File: config.mk
export PLATFORM = ihp-sg13g2
export DESIGN_NAME = fpdiv_result_buffer
export DESIGN_NICKNAME = d
export VERILOG_FILES = /design/src/rtl/fpdiv_pkg.sv /design/src/rtl/fpdiv_classify.sv /design/src/rtl/fpdiv_result_buffer.sv
export SDC_FILE = /design/constraint.sdc
export NUM_CORES = 1
export LEC_CHECK = 0
export BUFFER_PORTS_ARGS = -buffer_cell sg13g2_buf_2
export CAP_MARGIN = 30
export CORE_MARGIN = 17
export CORE_UTILIZATION = 50
export DETAILED_ROUTE_END_ITERATION = 8
export PLACE_DENSITY = 0.71
export SYNTH_ARGS = -nofsm -noshare
export SYNTH_HDL_FRONTEND = slang
export SYNTH_HIERARCHICAL = 1
export SYNTH_SLANG_ARGS = --single-unit
File: constraint.sdc
create_clock -name clk -period 3.4 [get_ports clk]
set_input_delay 0.68 -clock clk [delete_from_list [all_inputs] [get_ports clk]]
set_output_delay 0.68 -clock clk [all_outputs]
set_load 0.1 [all_outputs]
File: src/rtl/fpdiv_pkg.sv
// Shared types and constants for the FP32 divider result buffer.
// Flag bit positions, the FIFO entry layout and the exponent all-ones value.
package fpdiv_pkg;

    localparam int FLG_W    = 5;
    localparam int FLG_OVF  = 4;
    localparam int FLG_UNF  = 3;
    localparam int FLG_NAN  = 2;
    localparam int FLG_INF  = 1;
    localparam int FLG_ZERO = 0;

    localparam logic [7:0] EXP_ALL1 = 8'hFF;

    typedef struct packed {
        logic [31:0]      res;
        logic [FLG_W-1:0] flg;
    } fpdiv_entry_t;

endpackage

File: src/rtl/fpdiv_classify.sv
// Combinational classifier: FP32 word plus divider ovf/unf into the
// five-bit flag vector {ovf,unf,nan,inf,zero}.
module fpdiv_classify
    import fpdiv_pkg::*;
(
    input  logic [31:0]      i_word,
    input  logic             i_ovf,
    input  logic             i_unf,
    output logic [FLG_W-1:0] o_flg
);

    logic [7:0]  w_exp;
    logic [22:0] w_man;
    logic        w_exp_max;
    logic        w_exp_min;
    logic        w_man_zero;

    assign w_exp      = i_word[30:23];
    assign w_man      = i_word[22:0];
    assign w_exp_max  = (w_exp == EXP_ALL1);
    assign w_exp_min  = (w_exp == 8'h00);
    assign w_man_zero = (w_man == 23'h0);

    always_comb begin
        o_flg           = '0;
        o_flg[FLG_OVF]  = i_ovf;
        o_flg[FLG_UNF]  = i_unf;
        o_flg[FLG_NAN]  = w_exp_max & ~w_man_zero;
        o_flg[FLG_INF]  = w_exp_max & w_man_zero;
        o_flg[FLG_ZERO] = w_exp_min & w_man_zero;
    end

endmodule

File: src/rtl/fpdiv_result_buffer.sv
// Result FIFO behind the FP32 divider with per-entry classification flags.
// Define FPDIV_STICKY_FLAGS_EN to add sticky_clr / sticky_flags status.
module fpdiv_result_buffer
    import fpdiv_pkg::*;
#(
    parameter  int DEPTH = 4,
    localparam int CNT_W = $clog2(DEPTH + 1)
) (
    input  logic             clk,
    input  logic             rst_n,
    input  logic             in_valid,
    output logic             in_ready,
    input  logic [31:0]      in_result,
    input  logic             in_overflow,
    input  logic             in_underflow,
    output logic             out_valid,
    input  logic             out_ready,
    output logic [31:0]      out_result,
    output logic [FLG_W-1:0] out_flags,
    output logic [CNT_W-1:0] count
`ifdef FPDIV_STICKY_FLAGS_EN
   ,input  logic             sticky_clr,
    output logic [FLG_W-1:0] sticky_flags
`endif
);

    localparam int               PTR_W = $clog2(DEPTH);
    localparam logic [CNT_W-1:0] FULL  = CNT_W'(DEPTH);

    logic [PTR_W-1:0] r_wr_ptr;
    logic [PTR_W-1:0] r_rd_ptr;
    logic [CNT_W-1:0] r_count;
    fpdiv_entry_t     r_mem [DEPTH];

    logic [FLG_W-1:0] w_flg;
    fpdiv_entry_t     w_entry;
    fpdiv_entry_t     w_head;
    logic [PTR_W-1:0] w_last_ptr;
    logic             w_push;
    logic             w_pop;

    fpdiv_classify u_classify (
        .i_word (in_result),
        .i_ovf  (in_overflow),
        .i_unf  (in_underflow),
        .o_flg  (w_flg)
    );

    assign w_entry.res = in_result;
    assign w_entry.flg = w_flg;

    assign in_ready  = (r_count != FULL);
    assign out_valid = (r_count != '0);
    assign count     = r_count;

    assign w_push = in_valid & in_ready;
    assign w_pop  = out_valid & out_ready;

    // The slot behind rd_ptr is only rewritten after a full lap, so when
    // empty it still holds the last entry popped (or the reset zero).
    assign w_last_ptr = r_rd_ptr - 1'b1;
    assign w_head     = out_valid ? r_mem[r_rd_ptr] : r_mem[w_last_ptr];

    assign out_result = w_head.res;
    assign out_flags  = w_head.flg;

    always_ff @(posedge clk or negedge rst_n) begin
        if (!rst_n) begin
            r_wr_ptr <= '0;
            r_rd_ptr <= '0;
            r_count  <= '0;
            for (int i = 0; i < DEPTH; i++) begin
                r_mem[i] <= '0;
            end
        end else begin
            if (w_push) begin
                r_mem[r_wr_ptr] <= w_entry;
                r_wr_ptr        <= r_wr_ptr + 1'b1;
            end
            if (w_pop) begin
                r_rd_ptr <= r_rd_ptr + 1'b1;
            end
            unique case ({w_push, w_pop})
                2'b10:   r_count <= r_count + 1'b1;
                2'b01:   r_count <= r_count - 1'b1;
                default: r_count <= r_count;
            endcase
        end
    end

`ifdef FPDIV_STICKY_FLAGS_EN
    logic [FLG_W-1:0] r_sticky;

    // A push in the clear cycle leaves exactly that entry's flags.
    always_ff @(posedge clk or negedge rst_n) begin
        if (!rst_n) begin
            r_sticky <= '0;
        end else if (w_push) begin
            r_sticky <= (sticky_clr ? '0 : r_sticky) | w_flg;
        end else if (sticky_clr) begin
            r_sticky <= '0;
        end
    end

    assign sticky_flags = r_sticky;
`endif

endmodule

File: ihp-sg13g2_excerpts/config.mk
# Excerpt of ihp-sg13g2/config.mk
# The design's config.mk overrides what is set with ?=.
export DONT_USE_CELLS += \
sg13g2_lgcp_1 \
sg13g2_sighold \
sg13g2_slgcp_1 \
sg13g2_dfrbp_2
export IO_PLACER_V ?= Metal2
export IO_PLACER_H ?= Metal3
export CORE_MARGIN ?= 17.5
export PLACE_DENSITY ?= 0.65
export MIN_ROUTING_LAYER    ?= Metal2
export MAX_ROUTING_LAYER    ?= Metal5
File: ihp-sg13g2_excerpts/tech.lef
# Excerpt of ihp-sg13g2/lef/sg13g2_tech.lef
LAYER Metal2
  TYPE ROUTING ;
  DIRECTION VERTICAL ;
  PITCH 0.48 ;
  WIDTH 0.20 ;
END Metal2
LAYER Metal3
  TYPE ROUTING ;
  DIRECTION HORIZONTAL ;
  PITCH 0.42 ;
  WIDTH 0.20 ;
END Metal3
LAYER Metal4
  TYPE ROUTING ;
  DIRECTION VERTICAL ;
  PITCH 0.48 ;
  WIDTH 0.20 ;
END Metal4
LAYER Metal5
  TYPE ROUTING ;
  DIRECTION HORIZONTAL ;
  PITCH 0.42 ;
  WIDTH 0.20 ;
END Metal5
# Excerpt of ihp-sg13g2/lef/sg13g2_stdcell.lef
SITE CoreSite
  CLASS CORE ;
  SIZE 0.48 BY 3.78 ;
END CoreSite
File: ihp-sg13g2_excerpts/setRC.tcl
# Excerpt of ihp-sg13g2/setRC.tcl
# Resistance in kohm and capacitance in pF, per um of wire. Final timing uses extracted values instead.
set_layer_rc -layer Metal2 -resistance 2.53519E-03 -capacitance 1.69121E-04
set_layer_rc -layer Metal3 -resistance 1.54329E-03 -capacitance 1.82832E-04
set_layer_rc -layer Metal4 -resistance 6.31424E-04 -capacitance 1.66454E-04
set_layer_rc -layer Metal5 -resistance 6.84051E-04 -capacitance 8.57431E-05
set_wire_rc -signal -resistance 2.07259E-03 -capacitance 1.73072E-04
set_wire_rc -clock -resistance 2.48603E-03 -capacitance 1.44812E-04
File: ihp-sg13g2_excerpts/cells.lib
/* Parts of the Liberty data used for synthesis and timing (excerpt, values as in the source). It
   holds, for a selection of cell families, the type with the most instances after synthesis of run
   1. It also covers part of the worst setup path after synthesis of run 1. Delay tables are given
   for some arcs of that path, cut to the rows and columns near its slews and loads. Where several
   tables fit an arc's edges, the slowest sets its delay; tables that set no delay on this path are
   left out. Further tables are examples, with their first few index points only. Everything else is
   left out. */
/* ihp-sg13g2/lib/sg13g2_stdcell_typ_1p20V_25C.lib */
library (sg13g2_stdcell_typ_1p20V_25C) {
  delay_model : table_lookup;
  capacitive_load_unit (1,pf);
  leakage_power_unit : "1pW";
  time_unit : "1ns";
  voltage_unit : "1V";
  input_threshold_pct_fall : 50;
  input_threshold_pct_rise : 50;
  nom_temperature : 25;
  nom_voltage : 1.2;
  output_threshold_pct_fall : 50;
  output_threshold_pct_rise : 50;
  slew_lower_threshold_pct_fall : 20;
  slew_lower_threshold_pct_rise : 20;
  slew_upper_threshold_pct_fall : 80;
  slew_upper_threshold_pct_rise : 80;
  operating_conditions (sg13g2_stdcell_typ_1p20V_25C) {
    process : 1;
    temperature : 25;
    voltage : 1.2;
  }
  lu_table_template (TIMING_DELAY_7x7ds1) {
    variable_1 : input_net_transition;
    variable_2 : total_output_net_capacitance;
  }
  power_lut_template (passive_POWER_7x1ds1) {
    variable_1 : input_transition_time;
  }
  cell (sg13g2_a221oi_1) {
    area : 14.5152;
    pin (Y) {
      direction : "output";
      function : "!((A1*A2)+(B1*B2)+C1)";
      max_capacitance : 0.3;
      timing () {
        related_pin : "B2";
        timing_sense : negative_unate;
        timing_type : combinational;
        when : "(A1 * !A2 * B1 * !C1)";
        cell_fall (TIMING_DELAY_7x7ds1) {
          index_1 ("0.174, 0.3294");
          index_2 ("0.001, 0.0234");
          values ( \
            "0.100425, 0.214726", \
            "0.129374, 0.268733" \
          );
        }
      }
    }
    pin (A1) {
      direction : "input";
      capacitance : 0.00296655;
      rise_capacitance : 0.00294125;
      fall_capacitance : 0.00299185;
    }
    pin (A2) {
      direction : "input";
      capacitance : 0.00300247;
      rise_capacitance : 0.00305076;
      fall_capacitance : 0.00295419;
    }
    pin (B1) {
      direction : "input";
      capacitance : 0.00292453;
      rise_capacitance : 0.00291621;
      fall_capacitance : 0.00293285;
    }
    pin (B2) {
      direction : "input";
      capacitance : 0.00302059;
      rise_capacitance : 0.00308525;
      fall_capacitance : 0.00295594;
    }
    pin (C1) {
      direction : "input";
      capacitance : 0.0028559;
      rise_capacitance : 0.00293337;
      fall_capacitance : 0.00277843;
    }
  }
  cell (sg13g2_and3_1) {
    area : 12.7008;
    cell_leakage_power : 146.662;
    pin (X) {
      direction : "output";
      function : "(A*B*C)";
      max_capacitance : 0.3;
    }
    pin (A) {
      direction : "input";
      capacitance : 0.00253572;
      rise_capacitance : 0.0025286;
      fall_capacitance : 0.00254283;
    }
    pin (B) {
      direction : "input";
      capacitance : 0.00251441;
      rise_capacitance : 0.00255653;
      fall_capacitance : 0.00247229;
    }
    pin (C) {
      direction : "input";
      capacitance : 0.00252248;
      rise_capacitance : 0.00257661;
      fall_capacitance : 0.00246835;
    }
  }
  cell (sg13g2_buf_2) {
    area : 9.072;
    pin (X) {
      direction : "output";
      function : "A";
      max_capacitance : 0.6;
      timing () {
        related_pin : "A";
        timing_sense : positive_unate;
        timing_type : combinational;
        cell_rise (TIMING_DELAY_7x7ds1) {
          index_1 ("0.0186, 0.0966");
          index_2 ("0.078, 0.1296, 0.216");
          values ( \
            "0.169967, 0.241918, 0.362315", \
            "0.20844, 0.280341, 0.400506" \
          );
        }
      }
    }
    pin (A) {
      direction : "input";
      capacitance : 0.00261926;
      rise_capacitance : 0.002663;
      fall_capacitance : 0.00257552;
    }
  }
  cell (sg13g2_dfrbpq_1) {
    area : 48.9888;
    cell_leakage_power : 510.516;
    pin (Q) {
      direction : "output";
      function : "IQ";
      max_capacitance : 0.3;
    }
    pin (CLK) {
      direction : "input";
      capacitance : 0.00276968;
      rise_capacitance : 0.00296935;
      fall_capacitance : 0.00253673;
      internal_power () {
        rise_power (passive_POWER_7x1ds1) {
          index_1 ("0.0186, 0.0966");
          values ( \
            "0.0110468, 0.0106605" \
          );
        }
      }
    }
    pin (D) {
      direction : "input";
      capacitance : 0.00141962;
      rise_capacitance : 0.00140953;
      fall_capacitance : 0.00142972;
    }
    pin (RESET_B) {
      direction : "input";
      capacitance : 0.00508666;
      rise_capacitance : 0.00509659;
      fall_capacitance : 0.00507838;
    }
    ff (IQ,IQN) {
      clear : "RESET_B'";
      clocked_on : "CLK";
      next_state : "D";
    }
  }
  cell (sg13g2_inv_2) {
    area : 7.2576;
    pin (Y) {
      direction : "output";
      function : "!(A)";
      max_capacitance : 0.6;
      timing () {
        related_pin : "A";
        timing_sense : negative_unate;
        timing_type : combinational;
        cell_rise (TIMING_DELAY_7x7ds1) {
          index_1 ("0.0186, 0.0966, 0.174");
          index_2 ("0.001, 0.0468");
          values ( \
            "0.0178818, 0.0843021", \
            "0.0336635, 0.126716", \
            "0.0413265, 0.160105" \
          );
        }
      }
    }
    pin (A) {
      direction : "input";
      capacitance : 0.00567488;
      rise_capacitance : 0.0057764;
      fall_capacitance : 0.00557335;
    }
  }
  cell (sg13g2_mux2_1) {
    area : 18.144;
    cell_leakage_power : 246.339;
    pin (X) {
      direction : "output";
      function : "(!S*A0)+(S*A1)";
      max_capacitance : 0.3;
    }
    pin (A0) {
      direction : "input";
      capacitance : 0.00278055;
      rise_capacitance : 0.00282301;
      fall_capacitance : 0.00273808;
    }
    pin (A1) {
      direction : "input";
      capacitance : 0.00288461;
      rise_capacitance : 0.0029269;
      fall_capacitance : 0.00284232;
    }
    pin (S) {
      direction : "input";
      capacitance : 0.00505031;
      rise_capacitance : 0.00509659;
      fall_capacitance : 0.00500403;
    }
  }
  cell (sg13g2_o21ai_1) {
    area : 9.072;
    cell_leakage_power : 126.64;
    pin (Y) {
      direction : "output";
      function : "!((A1+A2)*B1)";
      max_capacitance : 0.3;
      timing () {
        related_pin : "A2";
        timing_sense : negative_unate;
        timing_type : combinational;
        cell_rise (TIMING_DELAY_7x7ds1) {
          index_1 ("0.0186, 0.0966");
          index_2 ("0.0648, 0.108");
          values ( \
            "0.501108, 0.797254", \
            "0.537206, 0.834034" \
          );
        }
      }
    }
    pin (A1) {
      direction : "input";
      capacitance : 0.00337155;
      rise_capacitance : 0.00346418;
      fall_capacitance : 0.00327892;
    }
    pin (A2) {
      direction : "input";
      capacitance : 0.0033406;
      rise_capacitance : 0.00352754;
      fall_capacitance : 0.00315366;
    }
    pin (B1) {
      direction : "input";
      capacitance : 0.00320963;
      rise_capacitance : 0.00329962;
      fall_capacitance : 0.00311964;
    }
  }
}
==> Use of the excerpt's cells after synthesis of run 1 <==
{ "synth_cells_by_type": {"columns": ["cell", "count", "area_um2"], "rows": [
  ["mux2_1", 187, 3392.9],
  ["dfrbpq_1", 155, 7593.3],
  ["o21ai_1", 76, 689.5],
  ["and3_1", 75, 952.6],
  ["a221oi_1", 74, 1074.1],
  ["buf_2", 30, 272.2],
  ["inv_2", 1, 7.3],
  ["other types (21)", 95, 985.2],
  ["all cells", 693, 14967.0]
]} }

==> Worst setup path after synthesis of run 1, arc by arc <==
No wires, ideal clock.
{ "synth_path_start": {"kind": "register -> output", "launch_clock_arrival_ns": 0.0000} }
{ "synth_path_arcs": {"columns": ["cell", "arc", "edge_in_out", "in_slew_ns", "output_load_pF", "cell_delay_ns", "out_arrival_ns"], "rows": [
  ["dfrbpq_1", "CLK->Q", "rise->rise", 0.0000, 0.1039, 0.4358, 0.4358],
  ["buf_4", "A->X", "rise->rise", 0.4256, 0.0325, 0.2356, 0.6714],
  ["nor3_2", "A->Y", "rise->fall", 0.0650, 0.0132, 0.0616, 0.7330],
  ["inv_2", "A->Y", "fall->rise", 0.0443, 0.0160, 0.0478, 0.7807],
  ["buf_4", "A->X", "rise->rise", 0.0439, 0.0260, 0.1049, 0.8856],
  ["buf_2", "A->X", "rise->rise", 0.0438, 0.1278, 0.2518, 1.1374],
  ["a221oi_1", "B2->Y", "rise->fall", 0.2677, 0.0032, 0.1303, 1.2678],
  ["o21ai_1", "A2->Y", "fall->rise", 0.0893, 0.1000, 0.7756, 2.0434]
]} }
{ "synth_capture": {"arrival_time_ns": 2.0434, "t_required_ns": 2.7200, "setup_slack_ns": 0.6766} }

==> results of run 1 <==
==> layout make-up <==
cell class	instances	area [µm²]	share of cell area
inverter	3	18.14	0.001045
clock buffer	49	1504	0.08664
sequential	155	7593	0.4374
clock inverter	5	27.22	0.001568
multi-input combinational	462	6655	0.3834
timing repair buffer	195	1562	0.08999
==> flip-flops by register name (all words and copies together), names as in the netlist <==
name and flops:
r_wr_ptr 2, r_rd_ptr 2, r_mem 148, count 3
==> Yosys cell counts (all sizes together) (4+ instances only) <==
library cell / number / area [µm²]
nand3: 5 / 45.36
mux2: 187 / 3393
a221oi: 74 / 1074
and4: 5 / 72.58
and3: 75 / 952.6
a21oi: 4 / 36.29
o21ai: 76 / 689.5
nand2: 5 / 39.92
xnor2: 4 / 58.06
nor4: 7 / 108.9
dfrbpq: 155 / 7593
buf: 73 / 700.4
nor2: 6 / 43.55
nor3: 4 / 43.55
==> logic make-up after synthesis <==
kind of cell / after synthesis / share of synthesized area
compound gates: 154 / 0.1203
xor+xnor: 4 / 0.003879
simple gates: 117 / 0.09383
mux: 187 / 0.2267
buf+inv: 76 / 0.04801
flops: 155 / 0.5073
==> layer usage <==
layer | GRT usage | share of wire
Metal4 | 0.001760 | 0.041
Metal2 | 0.2397 | 0.50
Metal3 | 0.1558 | 0.46
Metal5 | 0 | 0.00035
==> worst max-delay path by stage <==
stage / from / end / slack (ns) / cells past startpoint
finish: count[2]$_DFFE_PN0P_ / out_result[6] / 0.36 / 8
global route: count[2]$_DFFE_PN0P_ / out_result[6] / 0.20 / 8
CTS: count[2]$_DFFE_PN0P_ / out_result[6] / 0.38 / 8
detailed placement: count[2]$_DFFE_PN0P_ / out_result[6] / 0.75 / 8
global placement: count[2]$_DFFE_PN0P_ / out_result[6] / 0.93 / 8
floorplan: count[0]$_DFFE_PN0P_ / out_result[10] / 0.68 / 7
==> cell usage in the layout, fill, tap and decap left out, types with 5 or more instances in the layout <==
master / netlist / layout
sg13g2_mux2_1: 187 / 187
sg13g2_o21ai_1: 76 / 76
sg13g2_buf_16: 0 / 16
sg13g2_and4_1: 5 / 5
sg13g2_nor2_1: 6 / 6
sg13g2_dfrbpq_1: 155 / 155
sg13g2_and3_1: 75 / 75
sg13g2_inv_1: 2 / 7
sg13g2_buf_1: 32 / 114
sg13g2_buf_2: 30 / 81
sg13g2_a221oi_1: 74 / 74
sg13g2_buf_8: 4 / 33
sg13g2_nand3_1: 5 / 5
==> through the flow <==
stage / utilization / setup slack, ns / hold WS, ns / cell area, µm² / instances
final: 0.5923 / 0.3563 / 0.3122 / 17360 / 869
after CTS: 0.5923 / 0.3752 / 0.3180 / 17360 / 869
after global placement: 0.5400 / 0.9290 / 0.2916 / 15830 / 815
after global routing: 0.5923 / 0.2023 / 0.3271 / 17360 / 869
after detailed placement: 0.5400 / 0.7546 / 0.3063 / 15830 / 815
after floorplan: - / 0.6766 / 0.2789 / 14970 / 693
==> reports/results.txt, run 1 <==
Summed over all layers, the global routing overflow is 0. The worst register-to-register path has a depth of 7. The run finished, with violations left. Most repeated library cell on the critical path: sg13g2_buf_1.

Dividing the detail-routed wire length by the instance count gives 35.80 µm. The congestion estimate from routability-driven global placement came to 0.4945. The wire length on Metal3 was 14240 µm; the pin count of the biggest net entering global routing was 17.

The insertion delay to the later sink of the worst-skew pair is 0.37 ns. In this run, the number of DRC markers left after iteration 0 of detailed routing was 379. The wire-length estimate of the detail-placed layout is 23360 µm.

The signal on the critical path passes through nor3_2, inv_2, nor2_1, buf_1, buf_1, a221oi_1, o21ai_1, buf_2. For this run, the slowest stage of the critical path takes 0.30 ns. For the placeable core region, the log shows 29310 µm². The worst setup path is launched from a register. Dividing the detail-routed via count by the number of cells gives 7.557. Once detail routing completed, the nets flagged for antenna violations numbered 0. For the max-slew headroom at the worst pin, the log shows 0.7423. For this run, design rule violations remaining after detail routing come to 0.

The detailed router placed 6567 vias in this run. TritonCTS built the clock tree. For the final hold violation count, the log shows 0.

The tools report the destination of the worst hold path as r_wr_ptr[1]$_DFFE_PN0P_. The startpoint identified for the worst register-to-register timing path is count[1]$_DFFE_PN0P_. After clock tree synthesis, the repair step resized 0 gates.

The tools report the total Metal4 wirelength after detailed routing as 1261 µm. The fraction of the cycle the final worst path needs is 0.8952. The number of synthesis warnings was 4. The first global-routing pass estimated 48480 µm of wire. The most used flip-flop cell after synthesis is sg13g2_dfrbpq_1. Source of the worst hold timing path: r_wr_ptr[1]$_DFFE_PN0P_. The effective utilization at floorplan came out at 0.5106.

The tree is rooted in a sg13g2_buf_8. Hold repair after CTS inserted 0 buffers. Data on the critical path is required at its endpoint by 2.72 ns.

The shortest period the worst path allows is 3.044 ns, and the cell count of the worst hold path is 1. Data on the critical path arrives at its endpoint at 2.36 ns. The clock-pin slew on the worst setup and hold paths works out to 0.03 ns. The cell area that synthesis handed to floorplanning was 14970 µm². Measured along the y axis, the die boundary spans 207.0 µm. The clock drives 155 sinks.

Across the run, the number of max-cap violations was 0. The maximum level of the CTS H-tree is 5. The repair_antennas step left the layout with diodes totalling 0. The top-level I/O count was 80. Cell at the slowest stage of the critical path: sg13g2_nor2_1. The length of the first detailed-routing pass in iterations is 5. The worst setup path is captured at an output port.

In this run the worst hold path is classified as register to register. The kind of cell with the highest combined delay along the critical path is buffers and inverters. In this run the critical register-to-register path is captured at r_mem[38]$_DFFE_PN0P_. The count of unique library cells instantiated by Yosys is 28, and the synthesis-to-finish area growth is 15.99%. The proportion of layout cells with a drive suffix above 1 works out to 0.1565. At the pin with the least slew margin, the transition time is 0.6462 ns.

For the final wirelength, the log shows 31110 µm. The kind of critical path was register to output port. The logs give 42860 µm² for the area enclosed by the die boundary and 0 for the initial antenna violation count. The logs give 0 for the final count of pins violating max slew and 45 for the row count. The setup slack of the most critical reg-to-reg path was 1.50 ns. Setup repair after global routing left no endpoint under its margin. The total setup violations reported at the end of the flow is 0.

The filler cells instantiated in the layout total 1442. The checks that failed: max-fanout violations. In this run the tool buffered the top-level ports with 79 buffer cells.

The via count of the first global-routing pass was 6815; the number of instances in the synthesized netlist was 693. The worst path buffer plus inverter count was 4. The number of well-tap cells placed is 0, and the routed length on Metal2 is 15600 µm.

The maximum fanout count along the critical path was 8; the max-fanout violation count was 1. The tools report the highest attainable clock frequency as 328.5 MHz. After synthesis the netlist holds a flip-flop and latch count of 155.

Clock skew on the completed layout was measured at 0.007391 ns. The share of synthesized area occupied by flip-flops and latches is 0.5073, and the number of buffers added for setup after CTS is 0. The mean area per synthesized cell came out at 21.60 µm².

The total global-route track usage was 0.09713; the horizontal die dimension was 207.0 µm. The largest buffer count on any clock path was 3; the clock buffer count from CTS was 49. The net count of the finished layout is 904. The number of nets in the synthesized netlist is 731. The accumulated negative setup slack came out at 0 ns.
Power of run 1 is left out: the tool's default activity adds up to more than one toggle a clock period on the data nets, which glitch-free logic cannot reach.
==> inputs of run 2 (changes only) <==
Clock period 3.4 ns to 3 ns, I/O delays scaled along.
==> run 2 against run 1 <==
The run still ends with max-fanout violations unresolved. Critical path depth rose by 2. First-iteration DRC count rose by 57%. Cell area rose by 1.7%. Sequential share of layout area fell by 0.72 points. Cell count rose by 0.81%. Global-route usage fell by 0.094 points. Core utilization rose by 1.0 points. Flip-flop and latch count did not move. Worst setup slack got worse by 0.16 ns. Wire length fell by 1.3%. Highest routed layer unchanged.
==> reports/results.txt, run 2 (synthesis results as in run 1) <==
Once routing completed, OpenROAD measured the worst setup slack at 0.2005 ns. Most common library cell in the layout ignoring fill and taps: sg13g2_mux2_1. Ranked by flip-flop count, first place goes to r_mem. The critical path goes through nor3_2, inv_2, buf_1, buf_1, buf_1, buf_1, and3_1, o21ai_1, o21ai_1, buf_2. The worst setup timing slack at the placement stage is 0.5787 ns.

The pin count of the biggest net entering global routing is 17. STA classifies the critical path startpoint as a register. Between clock sinks in the finished design, the worst skew comes to 0.007339 ns.

The detailed router placed 6553 vias in this run. The run gives 0 as the number of well-tap cells placed. For the pin with the worst max-slew slack, the measured transition is 0.4727 ns. The die is 207.0 µm tall.

The critical path required time is 2.40 ns, and the largest buffer count on any clock path is 3. The worst setup path is captured at an output port. For this block, the initial DRC count from the detailed router was 595. The proportion of layout cells with a drive suffix above 1 works out to 0.1610. The clock root buffer was sg13g2_buf_8.

TritonCTS built the clock tree. The depth of the most critical reg-to-reg path came out at 7. Cell count after placement: 822. The floorplan step defined a die boundary enclosing 42860 µm². In this run, post-CTS hold repair placed 0 buffers. For this run, the slowest stage of the critical path takes 0.27 ns. The total overflow left after global routing is 0.

Detailed placement ended at an HPWL of 22940 µm. For the clock buffer count from CTS, the log shows 49. In this run the worst path has a maximum fanout of 8.

The fraction of the cycle the final worst path needs is 0.9332. Max-cap violations in this run came to 0. The library cells used most frequently in the layout, excluding fill and tap cells, are sg13g2_mux2_1 (187), sg13g2_dfrbpq_1 (155), sg13g2_buf_1 (117). The logs give 911 for the post-layout net count and 0.8115 for the max-slew headroom at the worst pin.

The terminus of the critical flop-to-flop path is r_mem[14]$_DFFE_PN0P_. The path category of the worst min-delay check was register to register. Timing would allow up to 357.2 MHz. The startpoint identified for the worst register-to-register timing path is count[1]$_DFFE_PN0P_.

For the initial antenna violation count, the log shows 0. The H-tree was split into 5 levels. The count of buffers inserted at the top-level ports is 79.

The tools report the first-pass GRT wire length as 47870 µm. The flow ran to the end, but the final reports show violations. The routability congestion estimate was 0.4933; the data arrival time at the worst-slack endpoint was 2.20 ns. Wires add up to 30700 µm. The final reports fail on max-fanout violations. Setup repair after global routing left no endpoint under its margin. The run gives 0 as the antenna diode count.

The number of buffers added for setup after CTS is 0, and the via count of the first global-routing pass is 6719. The synthesis-to-finish area growth came out at 17.94%. The most numerous cell type found on the critical path is sg13g2_buf_1.

The run gives 0.5106 as the effective utilization at floorplan. The kind of critical path was register to output port. 80 I/O pins were placed.

The setup check on the worst reg-to-reg path leaves a slack of 1.27 ns. The total area inside the core boundary comes to 29310 µm². The slowest stage of the critical path belongs to the cell sg13g2_nor3_2.

The pre-antenna-repair detailed-routing pass consisted of 8 iterations. The horizontal die dimension is 207.0 µm, and the total setup violations reported at the end of the flow is 0. The tools report the total global-route track usage as 0.09619. Following the worst setup path forward leads to its endpoint at out_result[30]. After detailed routing, the average wire length per cell comes to 35.04 µm. The row count is 45, and the shortest period the worst path allows is 2.800 ns. The logs give 0 for the final hold violation count and 0 for the final count of pins violating max slew. After clock tree synthesis, the clock-pin slew on the worst setup and hold paths is 0.02 ns. Using the TritonRoute via totals, the vias-per-cell ratio works out to 7.481. The clock net in this run drives a total of 155 sinks.

The count of cells in the finished layout, fillers not included, comes to 876. Setup total negative slack on the finished layout was measured at 0 ns. The flip-flop count of the largest register after layout came out at 148. The critical path starts at count[2]$_DFFE_PN0P_. Once detail routing completed, the nets flagged for antenna violations numbered 0. The tools report the max-fanout violation count as 1.

The detailed-route DRC error count was 0. At the later pin of the worst-skew pair, clock insertion delay measures 0.37 ns.
==> run 2: cell count changes in the layout (fill, tap and decap cells not counted) <==
| cell | previous run | this run |
|---|---|---|
| sg13g2_nor2_2 | 0 | 1 |
| sg13g2_buf_2 | 81 | 76 |
| sg13g2_buf_1 | 114 | 117 |
| sg13g2_nor2_1 | 6 | 5 |
| sg13g2_buf_16 | 16 | 21 |
| sg13g2_buf_8 | 33 | 36 |
| sg13g2_buf_4 | 0 | 1 |
==> run 2: layout make-up <==
class,instances,area [µm²]
timing repair buffer,202,1851
clock buffer,49,1504
inverter,3,18.14
clock inverter,5,27.22
fill,1410,11660
sequential,155,7593
multi-input combinational,462,6659
==> run 2: worst min path at each step <==
stage | from | endpoint | slack (ns) | depth (start not counted)
6_report | r_mem[47]$_DFFE_PN0P_ | r_mem[47]$_DFFE_PN0P_ | 0.31 | 1
4_1_cts | r_mem[47]$_DFFE_PN0P_ | r_mem[47]$_DFFE_PN0P_ | 0.32 | 1
5_1_grt | r_mem[123]$_DFFE_PN0P_ | r_mem[123]$_DFFE_PN0P_ | 0.32 | 1
2_1_floorplan | r_wr_ptr[1]$_DFFE_PN0P_ | r_wr_ptr[1]$_DFFE_PN0P_ | 0.28 | 1
3_3_place_gp | r_wr_ptr[1]$_DFFE_PN0P_ | r_wr_ptr[1]$_DFFE_PN0P_ | 0.29 | 1
3_5_place_dp | r_wr_ptr[1]$_DFFE_PN0P_ | r_wr_ptr[1]$_DFFE_PN0P_ | 0.31 | 1
==> run 2: metrics by stage <==
step,utilization,area (µm²),hold slack (ns)
floorplan,-,14970,0.2789
global placement,0.5499,16120,0.2928
detailed placement,0.5499,16120,0.3089
CTS,0.6021,17650,0.3179
global route,0.6022,17650,0.3204
finish,0.6022,17650,0.3141
==> run 2: timing repair <==
item,4_1_cts,5_1_grt
hold endpoints to repair,0,0
resized for setup,0,1
setup endpoints to repair,0,14
==> run 2: routing by layer <==
| metal | wire [µm] | GRT usage | up-vias |
|---|---|---|---|
| Metal1 | - | - | 3154 |
| Metal2 | 15680 | 0.2406 | 3134 |
| Metal3 | 13470 | 0.1507 | 257 |
| Metal4 | 1471 | 0.003003 | 8 |
| Metal5 | 73 | 0 | - |
==> run 2: worst max-delay path: cells and delay by family, from the launching register on <==
kind / cells / cell delay, ns
DFF: 1 / 0.25
buffers and inverters: 6 / 1.03
and+or+nand+nor: 2 / 0.38
AOI/OAI and AO/OA: 2 / 0.17
Power of run 2 is left out for the same reason.
